File: src/rtl/serial_denorm8.sv
// serial_denorm8 -- bit-serial right shifter used to denormalize an 8-bit
// mantissa. It shifts one bit per clock and collects a sticky bit from every
// 1 shifted out of the LSB. Shift counts above 8 saturate to 8.
//
// Ports
//   clk     rising-edge clock
//   rst_n   asynchronous active-low reset
//   start   request, taken on an edge only while ready=1
//   m_in    operand, sampled at the accepting edge
//   sh_in   right-shift count 0..15, sampled at the accepting edge
//   ready   high in IDLE and DONE (a start is accepted on the next edge)
//   done    one-cycle pulse, high while in DONE
//   m_out   shifted result (the working data register)
//   sticky  OR of every bit shifted out (the working sticky register)
//
// state | meaning
// ------+-----------------------------------------------------------
// IDLE  | waiting for start; outputs hold the last result
// SHIFT | one right shift per edge; count reaches zero on the last one
// DONE  | result valid, done=1; a start here begins the next operation
module serial_denorm8 (
  input  logic       clk,
  input  logic       rst_n,
  input  logic       start,
  input  logic [7:0] m_in,
  input  logic [3:0] sh_in,
  output logic       ready,
  output logic       done,
  output logic [7:0] m_out,
  output logic       sticky
);

  typedef enum logic [1:0] {
    IDLE  = 2'd0,
    SHIFT = 2'd1,
    DONE  = 2'd2
  } state_t;

  state_t     state;
  state_t     state_nxt;
  logic [7:0] data_r;
  logic [3:0] cnt_r;
  logic       sticky_r;
  logic [3:0] sh_sat;
  logic       accept;

  // Beyond 8 shifts every operand bit is already gone, so 8 is enough.
  assign sh_sat = (sh_in > 4'd8) ? 4'd8 : sh_in;
  assign accept = start && ready;

  always_ff @(posedge clk or negedge rst_n) begin
    if (!rst_n) begin
      state <= IDLE;
    end else begin
      state <= state_nxt;
    end
  end

  always_comb begin
    state_nxt = state;
    ready     = 1'b1;
    done      = 1'b0;
    case (state)
      IDLE: begin
        if (accept) state_nxt = (sh_sat == 4'd0) ? DONE : SHIFT;
      end
      SHIFT: begin
        ready = 1'b0;
        // <= rather than == so a corrupted zero count cannot hang the FSM.
        if (cnt_r <= 4'd1) state_nxt = DONE;
      end
      DONE: begin
        done = 1'b1;
        if (accept) state_nxt = (sh_sat == 4'd0) ? DONE : SHIFT;
        else        state_nxt = IDLE;
      end
      default: begin
        state_nxt = IDLE;
      end
    endcase
  end

  always_ff @(posedge clk or negedge rst_n) begin
    if (!rst_n) begin
      data_r   <= 8'h00;
      cnt_r    <= 4'd0;
      sticky_r <= 1'b0;
    end else if (accept) begin
      data_r   <= m_in;
      cnt_r    <= sh_sat;
      sticky_r <= 1'b0;
    end else if (state == SHIFT) begin
      data_r   <= {1'b0, data_r[7:1]};
      cnt_r    <= cnt_r - 4'd1;
      sticky_r <= sticky_r | data_r[0];
    end
  end

  assign m_out  = data_r;
  assign sticky = sticky_r;

endmodule
File: config.mk
export PLATFORM = asap7
export DESIGN_NAME = serial_denorm8
export DESIGN_NICKNAME = d
export VERILOG_FILES = /design/src/rtl/serial_denorm8.sv
export SDC_FILE = /design/constraint.sdc
export NUM_CORES = 1
export LEC_CHECK = 0
export ABC_AREA = 0
export ABC_CLOCK_PERIOD_IN_PS = 140
export CAP_MARGIN = 20
export CORE_MARGIN = 1
export CORE_UTILIZATION = 50
export CORNER = BC
export CTS_CLUSTER_SIZE = 30
export DETAILED_ROUTE_END_ITERATION = 12
export DONT_BUFFER_PORTS = 1
export PLACE_DENSITY = 0.7
export SLEW_MARGIN = 0
export SYNTH_ARGS = -nofsm -noshare
export SYNTH_HDL_FRONTEND = slang
export SYNTH_SLANG_ARGS = --single-unit
File: constraint.sdc
# times in ps, capacitances in fF
create_clock -name clk -period 140 [get_ports clk]
set_input_delay 21 -clock clk [delete_from_list [all_inputs] [get_ports clk]]
set_output_delay 21 -clock clk [all_outputs]
set_load 2 [all_outputs]
# --- Yosys cells after proc, flatten, opt, wreduce, memory -nomap -nowiden ---
# Cells that the tools add are included.
totals:
  regBits: 15
  out_inout_bits: 11
classes:
  n_bitwise: 1
  mux: 14
  addsub: 1
  order_cmp: 2
  n_eq_ne: 4
  reduce_logical: 5
ops:
  columns: ["cell", "n"]
  rows:
  - ["two-way mux 8 bit", 2]
  - ["two-way mux 4 bit", 3]
  - ["two-way mux 2 bit", 4]
  - ["one-hot mux 2 bit (3 select lines)", 1]
  - ["> comparator 4 bit (second input constant)", 1]
  - ["<= comparator 4 x 1 -> 1 bit (second input constant)", 1]
  - ["logical NOT 4 bit", 1]
  - ["two-way mux 1 bit", 4]
  - ["!= test 2 bit (second input constant)", 2]
  - ["subtractor 4 x 1 -> 4 bit (second input constant)", 1]
  - ["equality test 2 x 1 -> 1 bit (second input constant)", 1]
  - ["equality test 2 bit (second input constant)", 1]
  - ["logical NOT 2 bit", 1]
  - ["AND reduction 2 bit", 1]
  - ["nonzero test 2 bit", 1]
  - ["logical AND 1 bit", 1]
  - ["OR 1 bit", 1]

# --- Logic depth before layout (Yosys ltp) ---
# Gate-level depths: netlist (run 1).
depth:
  ltp_word: 6
  depth_mapped: 6

# --- Worst setup path after synthesis (run 1) ---
# No wires, ideal clock.
synth_path:
  path_type: "reg-to-reg"
  from: "register state[0]"
  to: "register data_r[0] (netlist: m_out[0])"
  n_path_buf: 1
  arrival_ps: 133.6
  path_stages_with_launch: 7
  setup_time_ps: 15.2
  required_time_ps: 124.8
  slack_ps: -8.8
  path_cell_list: "DFFASRHQNx1 INVx2 AND2x4 INVx4 BUFx6f OA211x2 AOI21x1"
synth_via:
  elab_chain_len: 4
synth_rtl:
  columns: ["item", "line", "text"]
  rows:
  - ["start: declaration", "39", "state_t state;"]
  - ["start signal: assignment", "55", "state <= state_nxt;"]
  - ["equality test 2 x 1 -> 1 bit (*)", "63", "case (state)"]
  - ["two-way mux 1 bit (*)", "63", null]
  - ["via ready", "27", "output logic ready,"]
  - ["logical AND 1 bit (*)", "49", "assign accept = start && ready;"]
  - ["two-way mux 8 bit / nonzero test 2 bit (equally long branches)", null, null]
  - ["end signal: assignment", "89", "data_r <= m_in;"]
  - ["end signal: assignment", "93", "data_r <= {1'b0, data_r[7:1]};"]
  - ["end: declaration", "41", "logic [7:0] data_r;"]
# Mark *: on every way through the listed nets, which the timed path passes. The rest lies on a longest branch.
# A chain may end at the register's enable or synchronous reset.

# --- Worst setup path in the final report (run 1) ---
layout_path:
  from: "register state[0]"
  to: "register cnt_r[3]"
layout_via:
  elab_chain_len: 4
layout_rtl:
  columns: ["item", "line", "text"]
  rows:
  - ["equality test 2 x 1 -> 1 bit (*)", "63, 92", null]
  - ["two-way mux 1 bit", "63", null]
  - ["logical AND 1 bit", "49", null]
  - ["two-way mux 4 bit / nonzero test 2 bit (equally long branches)", null, null]
  - ["end signal: assignment", "90", "cnt_r <= sh_sat;"]
  - ["end signal: assignment", "94", "cnt_r <= cnt_r - 4'd1;"]
  - ["end: declaration", "42", "logic [3:0] cnt_r;"]
# Mark *: on every way between the ends. The rest lies on a longest branch, timed or not.

==> results of run 1 <==
power by group through the flow:
stage                     Combinational [mW]  Sequential (mW)  Clock (mW)
final                                  0.585            0.365      0.0907
after global routing                   0.612            0.371      0.0943
after CTS                              0.584            0.365      0.0910
after detailed placement               0.500            0.370           0
after global placement                 0.496            0.368           0
after floorplan                        0.394            0.369           0
cell usage in the layout, fill, tap and decap left out:
| master | instances |
|---|---|
| OAI21x1 | 1 |
| OR4x1 | 1 |
| OA21x2 | 1 |
| OR5x1 | 1 |
| INVx2 | 2 |
| OR3x1 | 2 |
| INVx5 | 1 |
| AO32x1 | 3 |
| DFFASRHQNx1 | 15 |
| INVx1 | 16 |
| BUFx4f | 1 |
| AO221x1 | 2 |
| TIEHIx1 | 15 |
| AND2x4 | 2 |
| NOR2x1 | 2 |
| BUFx3 | 4 |
| OA211x2 | 9 |
| BUFx6f | 6 |
| AOI21x1 | 8 |
| AND3x1 | 4 |
| NAND2x1 | 8 |
| BUFx2 | 11 |
| AND4x1 | 1 |
| AO21x1 | 3 |
registers in the layout, indices dropped and copies added, names as in the netlist:
name,flops
sticky,1
state,2
m_out,8
cnt_r,4
critical path, cell delays in order (launching register included):
cell and delay, ps:
DFFASRHQNx1 48, INVx2 10, AND2x4 17, INVx5 6, BUFx6f 14, OR5x1 31, OA211x2 27
logic make-up (layout without fill, tap and decap cells):
logic type | Yosys count | after routing | share of synthesized area [%]
compound gates | 27 | 27 | 25.8
buf+inv | 23 | 41 | 10.5
other cells | 1 | 15 | 0.363
simple gates | 21 | 21 | 16.2
flops | 15 | 15 | 47.2
cell type report:
class	count	area share, %
repair buffers	18	11.9
inverters	19	5.92
well taps	34	6.39
clock buffers	4	1.88
tie cells	15	4.23
multi-input cells	48	33.0
flip-flops and latches	15	36.7
final timing paths:
check,slack (ps),cells past startpoint,from,to
worst max-delay path,-17,6,state[0]$_DFFE_PN0P_,cnt_r[3]$_DFFE_PN0P_
worst min register to register,41,1,m_out[1]$_DFFE_PN0P_,m_out[0]$_DFFE_PN0P_
max in group asynchronous,126,2,rst_n,m_out[5]$_DFFE_PN0P_
worst max register to register,-17,6,state[0]$_DFFE_PN0P_,cnt_r[3]$_DFFE_PN0P_
worst min-delay path,1,3,m_in[0],m_out[0]$_DFFE_PN0P_
min in group asynchronous,3,2,rst_n,sticky$_DFFE_PN0P_
what timing repair did:
action                                  CTS  global route
endpoints found under the setup margin    4            13
resized for setup                        10             1
hold buffers                              7             0
endpoints found under the hold margin    26             0
pin swaps                                 2             0
setup buffers                             2             0
metal layers:
| metal | global-route usage [%] | vias to the layer above |
|---|---|---|
| M1 | - | 344 |
| M2 | 14.6 | 507 |
| M3 | 13.1 | 72 |
| M4 | 2.66 | 14 |
| M5 | 2.45 | 0 |
| M6 | 0 | 0 |
| M7 | 0 | - |
per-stage QoR:
stage / setup TNS, ps / total power [mW] / area (µm²)
5_1_grt: -123 / 1.08 / 15.5
6_report: -83.9 / 1.04 / 15.5
3_3_place_gp: -1.55 / 0.864 / 14.1
3_5_place_dp: -3.45 / 0.870 / 14.1
2_1_floorplan: -68.5 / 0.763 / 12.7
4_1_cts: -72.3 / 1.04 / 15.5
==> reports/qor.csv, run 1 <==
stage;metric;value;unit
yosys;synth_top_cell_by_area;DFFASRHQNx1;
detailed_routing;first_pass_iters;5;
detailed_routing;wl_m4;32;µm
layout;finalNonFillerCells;153;
detailed_routing;viasPerCell;6.12;
power_and_ir_drop;power_leakage;7.10;nW
grt;grt_pass1_vias;930;
power_and_ir_drop;p_int;0.638;mW
critical_path;crit_fanout;11;
clocking;clkSinkCount;15;
detailed_routing;wl;245;µm
power_and_ir_drop;p_sw;0.403;mW
floorplanning;die_w;6.91;µm
detailed_routing;wl_m2;86;µm
layout;antenna_cells;0;
power_and_ir_drop;seqPwrFrac;35.1;%
yosys;yosysSeqAreaShare;47.2;%
critical_path;cp-end-kind;register;
yosys;synth_common_cells;INVx1 (17), DFFASRHQNx1 (15), OA211x2 (9);
yosys;yosys_warnings;1;
yosys;async_flop_share;100;%
critical_path;critPathKind;reg2reg;
layout;multi_input_area;5.12;µm²
layout;drive_above_1_share;31.1;%
yosys;netlist_area;12.1;µm²
clocking;h-tree-depth;1;
timing;setup_slack;-17.0;ps
timing;hold_viol;0;
timing;setup_violations;11;
placement;dp_hpwl;185;µm
floorplanning;start_util;54.1;%
yosys;synth-seq-cells;15;
timing;maxSlewHeadroom;84.9;%
grt;grtUsageTotal;6.70;%
flow_run;drv_cap;0;
timing;fin_hold_ws;1.23;ps
timing;report.final.slew_viol_count;0;
timing;rsz0062_at_grt;yes;
timing;finalCritPeriodShare;112;%
layout;final_util;69.5;%
detailed_routing;top_layer;M5;
floorplanning;core;22.3;µm²
timing;skew;1.96;ps
timing;worst_pin_slew;48.4;ps
grt;grt_pass1_wl;412;µm
layout;fill_cells;129;
detailed_routing;drtIter0Drc;44;
clocking;clock_latency;32;ps
run_status;violations;setup timing;
placement;numPortBuffers;0;
placement;post-place-cells;140;
clocking;root_buffer;BUFx2;
yosys;synth_top_area_share;47.2;%
yosys;synthCells;87;
yosys;synth_area_leaders;DFFASRHQNx1 (47%), OA211x2 (8.7%), AOI21x1 (7.7%), INVx1 (6.2%), NAND2x1 (5.8%);
critical_path;worstSetupStartpointType;register;
clocking;cts_buffers;3;
detailed_routing;drcViolationCount;0;
timing;max_freq;6370;MHz
grt;grt-ovfl-total;0;
critical_path;critPathArrivalTime;185;ps
layout;seq_area;5.69;µm²
detailed_routing;ant_nets;0;
yosys;synth_most_common_cell;INVx1;
clocking;clk_pin_slew;20;ps
floorplanning;dieHeight;6.91;µm
floorplanning;dieArea;47.7;µm²
floorplanning;ios;26;
detailed_routing;via_count;937;
yosys;synth_ff_type;DFFASRHQNx1;
grt;grt_max_degree;16;
power_and_ir_drop;power.share.combinational;56.2;%
clocking;cts_buffer_depth;2;
critical_path;critical_path_required;168;ps
layout;syn_to_final_growth;28.7;%
run_status;status;complete, but fails checks;
timing;period_needed;157;ps
detailed_routing;wl_per_cell;1.60;µm
power_and_ir_drop;vdd_drop_max;0.0185;V
placement;gp_congestion;0.502;
layout;nNetsFinal;135;
detailed_routing;dr_wl_m3;114;µm
power_and_ir_drop;power.share.clock;8.7;%
yosys;ys_types;24;
worst_hold_path;min_path_type;in2reg;
power_and_ir_drop;powerDensity;67100;nW/µm²
placement;preCtsSetupSlack;-3.45;ps
yosys;syn_avg_cell_area;0.139;µm²
floorplanning;rows;17;
clocking;tritoncts;built;
power_and_ir_drop;switching_share;38.7;%
No activity file was read; power rests on OpenSTA's default activity.
==> inputs of run 2 (changes only) <==
ABC_CLOCK_PERIOD_IN_PS = 170   (was 140)
BUFFER_PORTS_ARGS = -buffer_cell BUFx2_ASAP7_75t_R   (was unset)
DONT_BUFFER_PORTS = unset   (was 1)
PLACE_DENSITY = 0.77   (was 0.7)
clock period = 170 ps   (was 140 ps; I/O delays follow)
==> run 2 against run 1 <==
  * The flow now finishes without violations
  * Die area unchanged
  * Cell area up 2.5%
  * Via count up 0.21%
  * Total power down 23%
  * Non-clock buffer count up 13
  * Register-to-register slack better by 40 ps
  * Worst setup slack better by 23 ps
  * Final cell count up 8.5%
  * Clock skew up 0.14 ps
  * Critical path type is now reg2out
  * Largest cell class unchanged
==> reports/qor.csv, run 2 (synthesis gave the netlist of run 1 again) <==
stage;metric;value;unit;change
timing;max_freq;6080;MHz;
power_and_ir_drop;power_leakage;6.98;nW;was 7.10 nW
clocking;cts_buffer_depth;2;;unchanged
grt;grt-ovfl-total;0;;unchanged
floorplanning;dieArea;47.7;µm²;unchanged
layout;fill_cells;124;;was 129
placement;preCtsSetupSlack;20.2;ps;was -3.45 ps
timing;rsz0062_at_grt;no;;was yes
critical_path;crit_fanout;4;;was 11
worst_hold_path;min_path_type;in2async;;was in2reg
detailed_routing;wl_per_cell;1.35;µm;was 1.60 µm
layout;syn_to_final_growth;31.9;%;was 28.7%
floorplanning;start_util;54.1;%;unchanged
critical_path;cp.buffers_inverters;3;;unchanged
critical_path;reg2reg_depth;5;;was 6
layout;nNetsFinal;148;;was 135
layout;antenna_cells;0;;unchanged
grt;grtUsageTotal;5.99;%;was 6.70%
detailed_routing;via_count;939;;was 937
placement;gp_congestion;0.501;;was 0.502
clocking;clock_latency;31;ps;was 32 ps
detailed_routing;wl;224;µm;was 245 µm
critical_path;path_cells;BUFx3 > BUFx3 > AND2x2 > BUFx2;;was INVx2 > AND2x4 > INVx5 > BUFx6f > OR5x1 > OA211x2
detailed_routing;wl_m2;78;µm;was 86 µm
floorplanning;rows;17;;unchanged
critical_path;worst-path-stages;4;;was 6
grt;grt_max_degree;16;;unchanged
clocking;cts_buffers;3;;unchanged
placement;dp_hpwl;185;µm;about the same
critical_path;critPathArrivalTime;139;ps;was 185 ps
timing;tns;0;ps;was -83.9 ps
critical_path;cpPeakStageDelay;48;ps;about the same
detailed_routing;dr_wl_m3;109;µm;was 114 µm
layout;multi_input_area;5.06;µm²;was 5.12 µm²
placement;numPortBuffers;25;;was 0
clocking;post_cts_resized;0;;was 10
power_and_ir_drop;vdd_drop_max;0.0167;V;was 0.0185 V
floorplanning;ios;26;;unchanged
timing;skew;2.09;ps;was 1.96 ps
clocking;clkSinkCount;15;;unchanged
detailed_routing;wl_m4;20;µm;was 32 µm
timing;period_needed;164;ps;
critical_path;crit_top_cell;BUFx3;;
timing;finalCritPeriodShare;96.7;%;
critical_path;cp_top_family;flip-flops;;was simple AND/OR/NAND/NOR gates
placement;post-place-cells;159;;was 140
floorplanning;dieHeight;6.91;µm;unchanged
layout;final_common_cell;BUFx2;;was INVx1
detailed_routing;first_pass_iters;2;;was 5
floorplanning;die_w;6.91;µm;unchanged
critical_path;cp-end-kind;output port;;was register
detailed_routing;ant_nets;0;;unchanged
layout;seq_area;5.69;µm²;unchanged
timing;report.final.slew_viol_count;0;;unchanged
floorplanning;core;22.3;µm²;unchanged
layout;finalNonFillerCells;166;;was 153
timing;setup_violations;0;;was 11
timing;worst_pin_slew;47.9;ps;was 48.4 ps
clocking;h-tree-depth;1;;unchanged
grt;grt_pass1_vias;902;;was 930
power_and_ir_drop;powerDensity;50400;nW/µm²;was 67,100 nW/µm²
detailed_routing;viasPerCell;5.66;;was 6.12
critical_path;worstSetupStartpointType;register;;unchanged
layout;final_cell_mix;BUFx2 (30), INVx1 (17), DFFASRHQNx1 (15), TIEHIx1 (15), OA211x2 (9);;was INVx1 (16), DFFASRHQNx1 (15), TIEHIx1 (15), BUFx2 (11), OA211x2 (9)
detailed_routing;drtIter0Drc;11;;was 44
critical_path;critPathKind;reg2out;;was reg2reg
grt;grt_pass1_wl;368;µm;was 412 µm
flow_run;drv_cap;0;;unchanged
critical_path;critical_path_required;145;ps;was 168 ps
power_and_ir_drop;power;0.801;mW;was 1.04 mW
run_status;status;completed;;was complete, but fails checks
clocking;tritoncts;built;;unchanged
timing;hold_viol;0;;unchanged
layout;largest_reg_flops;8;;unchanged
timing;maxSlewHeadroom;85.0;%;was 84.9%
detailed_routing;top_layer;M5;;unchanged
timing;setup_slack;5.61;ps;was -17.0 ps
layout;drive_above_1_share;37.1;%;was 31.1%
detailed_routing;drcViolationCount;0;;unchanged
clocking;clk_pin_slew;19;ps;was 20 ps
clocking;root_buffer;BUFx2;;unchanged
critical_path;slowest_stage;DFFASRHQNx1;;unchanged
[run 2: path summary, 6_finish.rpt]
check,startpoint,endpoint,slack (ps)
min,rst_n,m_out[5]$_DFFE_PN0P_,7
max in group asynchronous,rst_n,cnt_r[3]$_DFFE_PN0P_,151
min in group clk,sh_in[2],cnt_r[2]$_DFFE_PN0P_,8
min reg2reg,m_out[1]$_DFFE_PN0P_,m_out[0]$_DFFE_PN0P_,41
max reg2reg,state[0]$_DFFE_PN0P_,cnt_r[3]$_DFFE_PN0P_,23
max,state[0]$_DFFE_PN0P_,done,6
[run 2: cell type report]
| cell class | count | area share [%] |
|---|---|---|
| timing repair buffer | 31 | 14.7 |
| tap | 34 | 6.23 |
| multi-input combinational | 48 | 31.8 |
| tie | 15 | 4.12 |
| inverter | 19 | 5.59 |
| sequential | 15 | 35.7 |
| clock buffer | 4 | 1.83 |
[run 2: layer usage]
metal	track usage, %	vias to the layer above
M5	3.24	0
M6	0	0
M1	-	370
M4	2.14	23
M2	12.0	482
M3	12.0	64
M7	0	-
[run 2: where the power goes]
| part | leakage [nW] | total, mW | internal [mW] | switching [mW] |
|---|---|---|---|---|
| clock network | 0.174 | 0.0730 | 0.0314 | 0.0416 |
| registers | 1.77 | 0.307 | 0.236 | 0.0711 |
| logic | 5.04 | 0.422 | 0.215 | 0.207 |
| total | 6.98 | 0.801 | 0.482 | 0.319 |
[run 2: what timing repair did]
| item | in CTS | in global routing |
|---|---|---|
| endpoints found under the setup margin | 0 | 1 |
| setup buffers | 0 | 2 |
| endpoints found under the hold margin | 15 | 0 |
| hold buffers | 1 | 0 |
[run 2: worst register-to-register path, stage delays in order, from the launching register on]
cell	delay [ps]
DFFASRHQNx1	48
INVx2	9
AND2x4	18
INVx4	11
OR5x1	33
OA211x2	26
[run 2: metrics by stage]
| stage | util [%] | hold slack (ps) | cell area, µm² |
|---|---|---|---|
| after floorplan | - | 8.60 | 12.7 |
| after global placement | 68.9 | 30.3 | 15.4 |
| after detailed placement | 68.9 | 30.6 | 15.4 |
| after CTS | 70.5 | 7.65 | 15.7 |
| after global routing | 71.3 | 6.44 | 15.9 |
| final | 71.3 | 7.37 | 15.9 |
==> inputs of run 3 (changes only) <==
RECOVER_POWER = 100   (was unset)
==> run 3 against run 2 <==
  * Cell area shrank 0.18%
  * Non-clock buffer count stayed put
  * Clock-buffer cell count unchanged
  * Sequential power about the same
  * First-iteration DRC count unchanged
  * Die area stayed put
  * Total power down 0.57%
  * Sequential share of layout area up 0.066 points
  * Worst hold slack hardly changed
  * Global-route usage unchanged
  * Wire length fell by 0.45%
  * Register-to-register slack got worse by 4 ps
  * Critical endpoint unchanged
  * Largest power group unchanged
  * Highest routed layer unchanged
==> reports/qor.csv, run 3 (synthesis gave the netlist of run 1 again) <==
stage;metric;value;unit;change
run_status;status;completed;;unchanged
critical_path;critPathKind;reg2out;;unchanged
critical_path;critical_path_required;145;ps;about the same
critical_path;critPathArrivalTime;139;ps;about the same
layout;final_cell_mix;BUFx2 (32), INVx1 (17), DFFASRHQNx1 (15), TIEHIx1 (15), OA211x2 (9);;was BUFx2 (30), INVx1 (17), DFFASRHQNx1 (15), TIEHIx1 (15), OA211x2 (9)
critical_path;cp_top_family;flip-flops;;unchanged
floorplanning;ios;26;;unchanged
critical_path;cp.buffers_inverters;3;;unchanged
layout;finalInstanceArea;15.9;µm²;about the same
layout;syn_to_final_growth;31.7;%;was 31.9%
grt;grt_max_degree;16;;unchanged
grt;grt_pass1_vias;902;;unchanged
power_and_ir_drop;powerDensity;50200;nW/µm²;was 50,400 nW/µm²
placement;dp_hpwl;185;µm;unchanged
detailed_routing;drtIter0Drc;11;;unchanged
placement;preCtsSetupSlack;20.2;ps;unchanged
timing;tns;0;ps;unchanged
timing;setup_violations;0;;unchanged
clocking;tritoncts;built;;unchanged
worst_hold_path;min_path_type;in2async;;unchanged
layout;drive_above_1_share;37.1;%;unchanged
power_and_ir_drop;vdd_drop_max;0.0167;V;about the same
grt;grtUsageTotal;5.99;%;unchanged
floorplanning;start_util;54.1;%;unchanged
placement;numPortBuffers;25;;unchanged
critical_path;crit_top_cell;BUFx2;;was BUFx3
detailed_routing;drcViolationCount;0;;unchanged
clocking;h-tree-depth;1;;unchanged
critical_path;worst-path-stages;4;;unchanged
timing;max_freq;6060;MHz;was 6080 MHz
detailed_routing;first_pass_iters;2;;unchanged
critical_path;reg2reg_depth;4;;was 5
detailed_routing;wl_per_cell;1.34;µm;was 1.35 µm
layout;seq_area;5.69;µm²;unchanged
layout;antenna_cells;0;;unchanged
layout;multi_input_area;5.06;µm²;unchanged
critical_path;cp-end-kind;output port;;unchanged
layout;largest_reg_flops;8;;unchanged
floorplanning;die_w;6.91;µm;unchanged
clocking;clock_latency;31;ps;about the same
floorplanning;core;22.3;µm²;unchanged
timing;rsz0062_at_grt;no;;unchanged
timing;finalCritPeriodShare;97.1;%;was 96.7%
timing;maxSlewHeadroom;85.0;%;unchanged
power_and_ir_drop;power_leakage;6.94;nW;was 6.98 nW
layout;final_util;71.2;%;was 71.3%
timing;hold_viol;0;;unchanged
layout;fill_cells;126;;was 124
timing;report.final.slew_viol_count;0;;unchanged
flow_run;drv_cap;0;;unchanged
critical_path;cpPeakStageDelay;48;ps;about the same
detailed_routing;wl;223;µm;was 224 µm
timing;worst_pin_slew;47.9;ps;about the same
clocking;root_buffer;BUFx2;;unchanged
grt;grt-ovfl-total;0;;unchanged
layout;final_common_cell;BUFx2;;unchanged
clocking;cts_buffers;3;;unchanged
floorplanning;rows;17;;unchanged
detailed_routing;ant_nets;0;;unchanged
critical_path;worstSetupStartpointType;register;;unchanged
critical_path;path_cells;BUFx2 > BUFx3 > AND2x2 > BUFx2;;was BUFx3 > BUFx3 > AND2x2 > BUFx2
timing;setup_slack;5.01;ps;was 5.61 ps
grt;grt_pass1_wl;368;µm;unchanged
critical_path;crit_fanout;4;;unchanged
floorplanning;dieHeight;6.91;µm;unchanged
detailed_routing;via_count;939;;unchanged
placement;dpl_cell_area;15.4;µm²;unchanged
layout;nNetsFinal;148;;unchanged
clocking;clk_pin_slew;19;ps;about the same
detailed_routing;viasPerCell;5.66;;unchanged
clocking;clkSinkCount;15;;unchanged
floorplanning;dieArea;47.7;µm²;unchanged
placement;gp_congestion;0.501;;unchanged
timing;skew;2.08;ps;was 2.09 ps
timing;period_needed;165;ps;was 164 ps
clocking;cts_buffer_depth;2;;unchanged
critical_path;slowest_stage;DFFASRHQNx1;;unchanged
-- run 3: cell types whose count changed in the layout (fill, tap and decap cells not counted) --
cell   previous run  this run
BUFx2            30        32
BUFx3             5         3
-- run 3: final timing paths --
check / from / to / slack (ps)
worst min-delay path: rst_n / m_out[5]$_DFFE_PN0P_ / 7
worst max register to register: state[1]$_DFFE_PN0P_ / cnt_r[3]$_DFFE_PN0P_ / 19
max in group asynchronous: rst_n / cnt_r[3]$_DFFE_PN0P_ / 151
worst min register to register: m_out[1]$_DFFE_PN0P_ / m_out[0]$_DFFE_PN0P_ / 41
worst max-delay path: state[0]$_DFFE_PN0P_ / done / 5
min in group clk: sh_in[2] / cnt_r[2]$_DFFE_PN0P_ / 8
-- run 3: power breakdown --
part           leakage (nW)  internal, mW  switching (mW)  total [mW]
clock network         0.174        0.0314          0.0416      0.0730
logic                  5.00         0.211           0.206       0.417
registers              1.77         0.236          0.0709       0.306
-- run 3: cell type report --
cell class	count	share of cell area (%)
Clock buffer	4	1.84
Inverter	19	5.60
Multi-Input combinational cell	48	31.9
Sequential cell	15	35.8
Tap cell	34	6.24
Tie cell	15	4.13
Timing Repair Buffer	31	14.5
-- run 3: per-stage QoR --
step,power [mW],std cells,hold slack [ps]
after global placement,0.713,159,30.3
after floorplan,0.628,101,8.60
after CTS,0.790,164,7.65
after global routing,0.829,166,6.44
after detailed placement,0.719,159,30.6
final,0.797,166,7.38
-- run 3: timing repair --
action                     in CTS  in global routing
resized for setup               0                  0
hold buffers                    1                  0
setup endpoints to repair       0                  1
setup buffers                   0                  2
hold endpoints to repair       15                  0
-- run 3: metal layers --
layer	wire, µm	part of all wire, %	track usage, %	vias to the layer above
M3	109	49	12.0	64
M7	0	0	0	-
M6	0	0	0	0
M5	15	6.7	3.24	0
M1	-	-	-	370
M4	20	9.0	2.14	23
M2	78	35	12.0	482
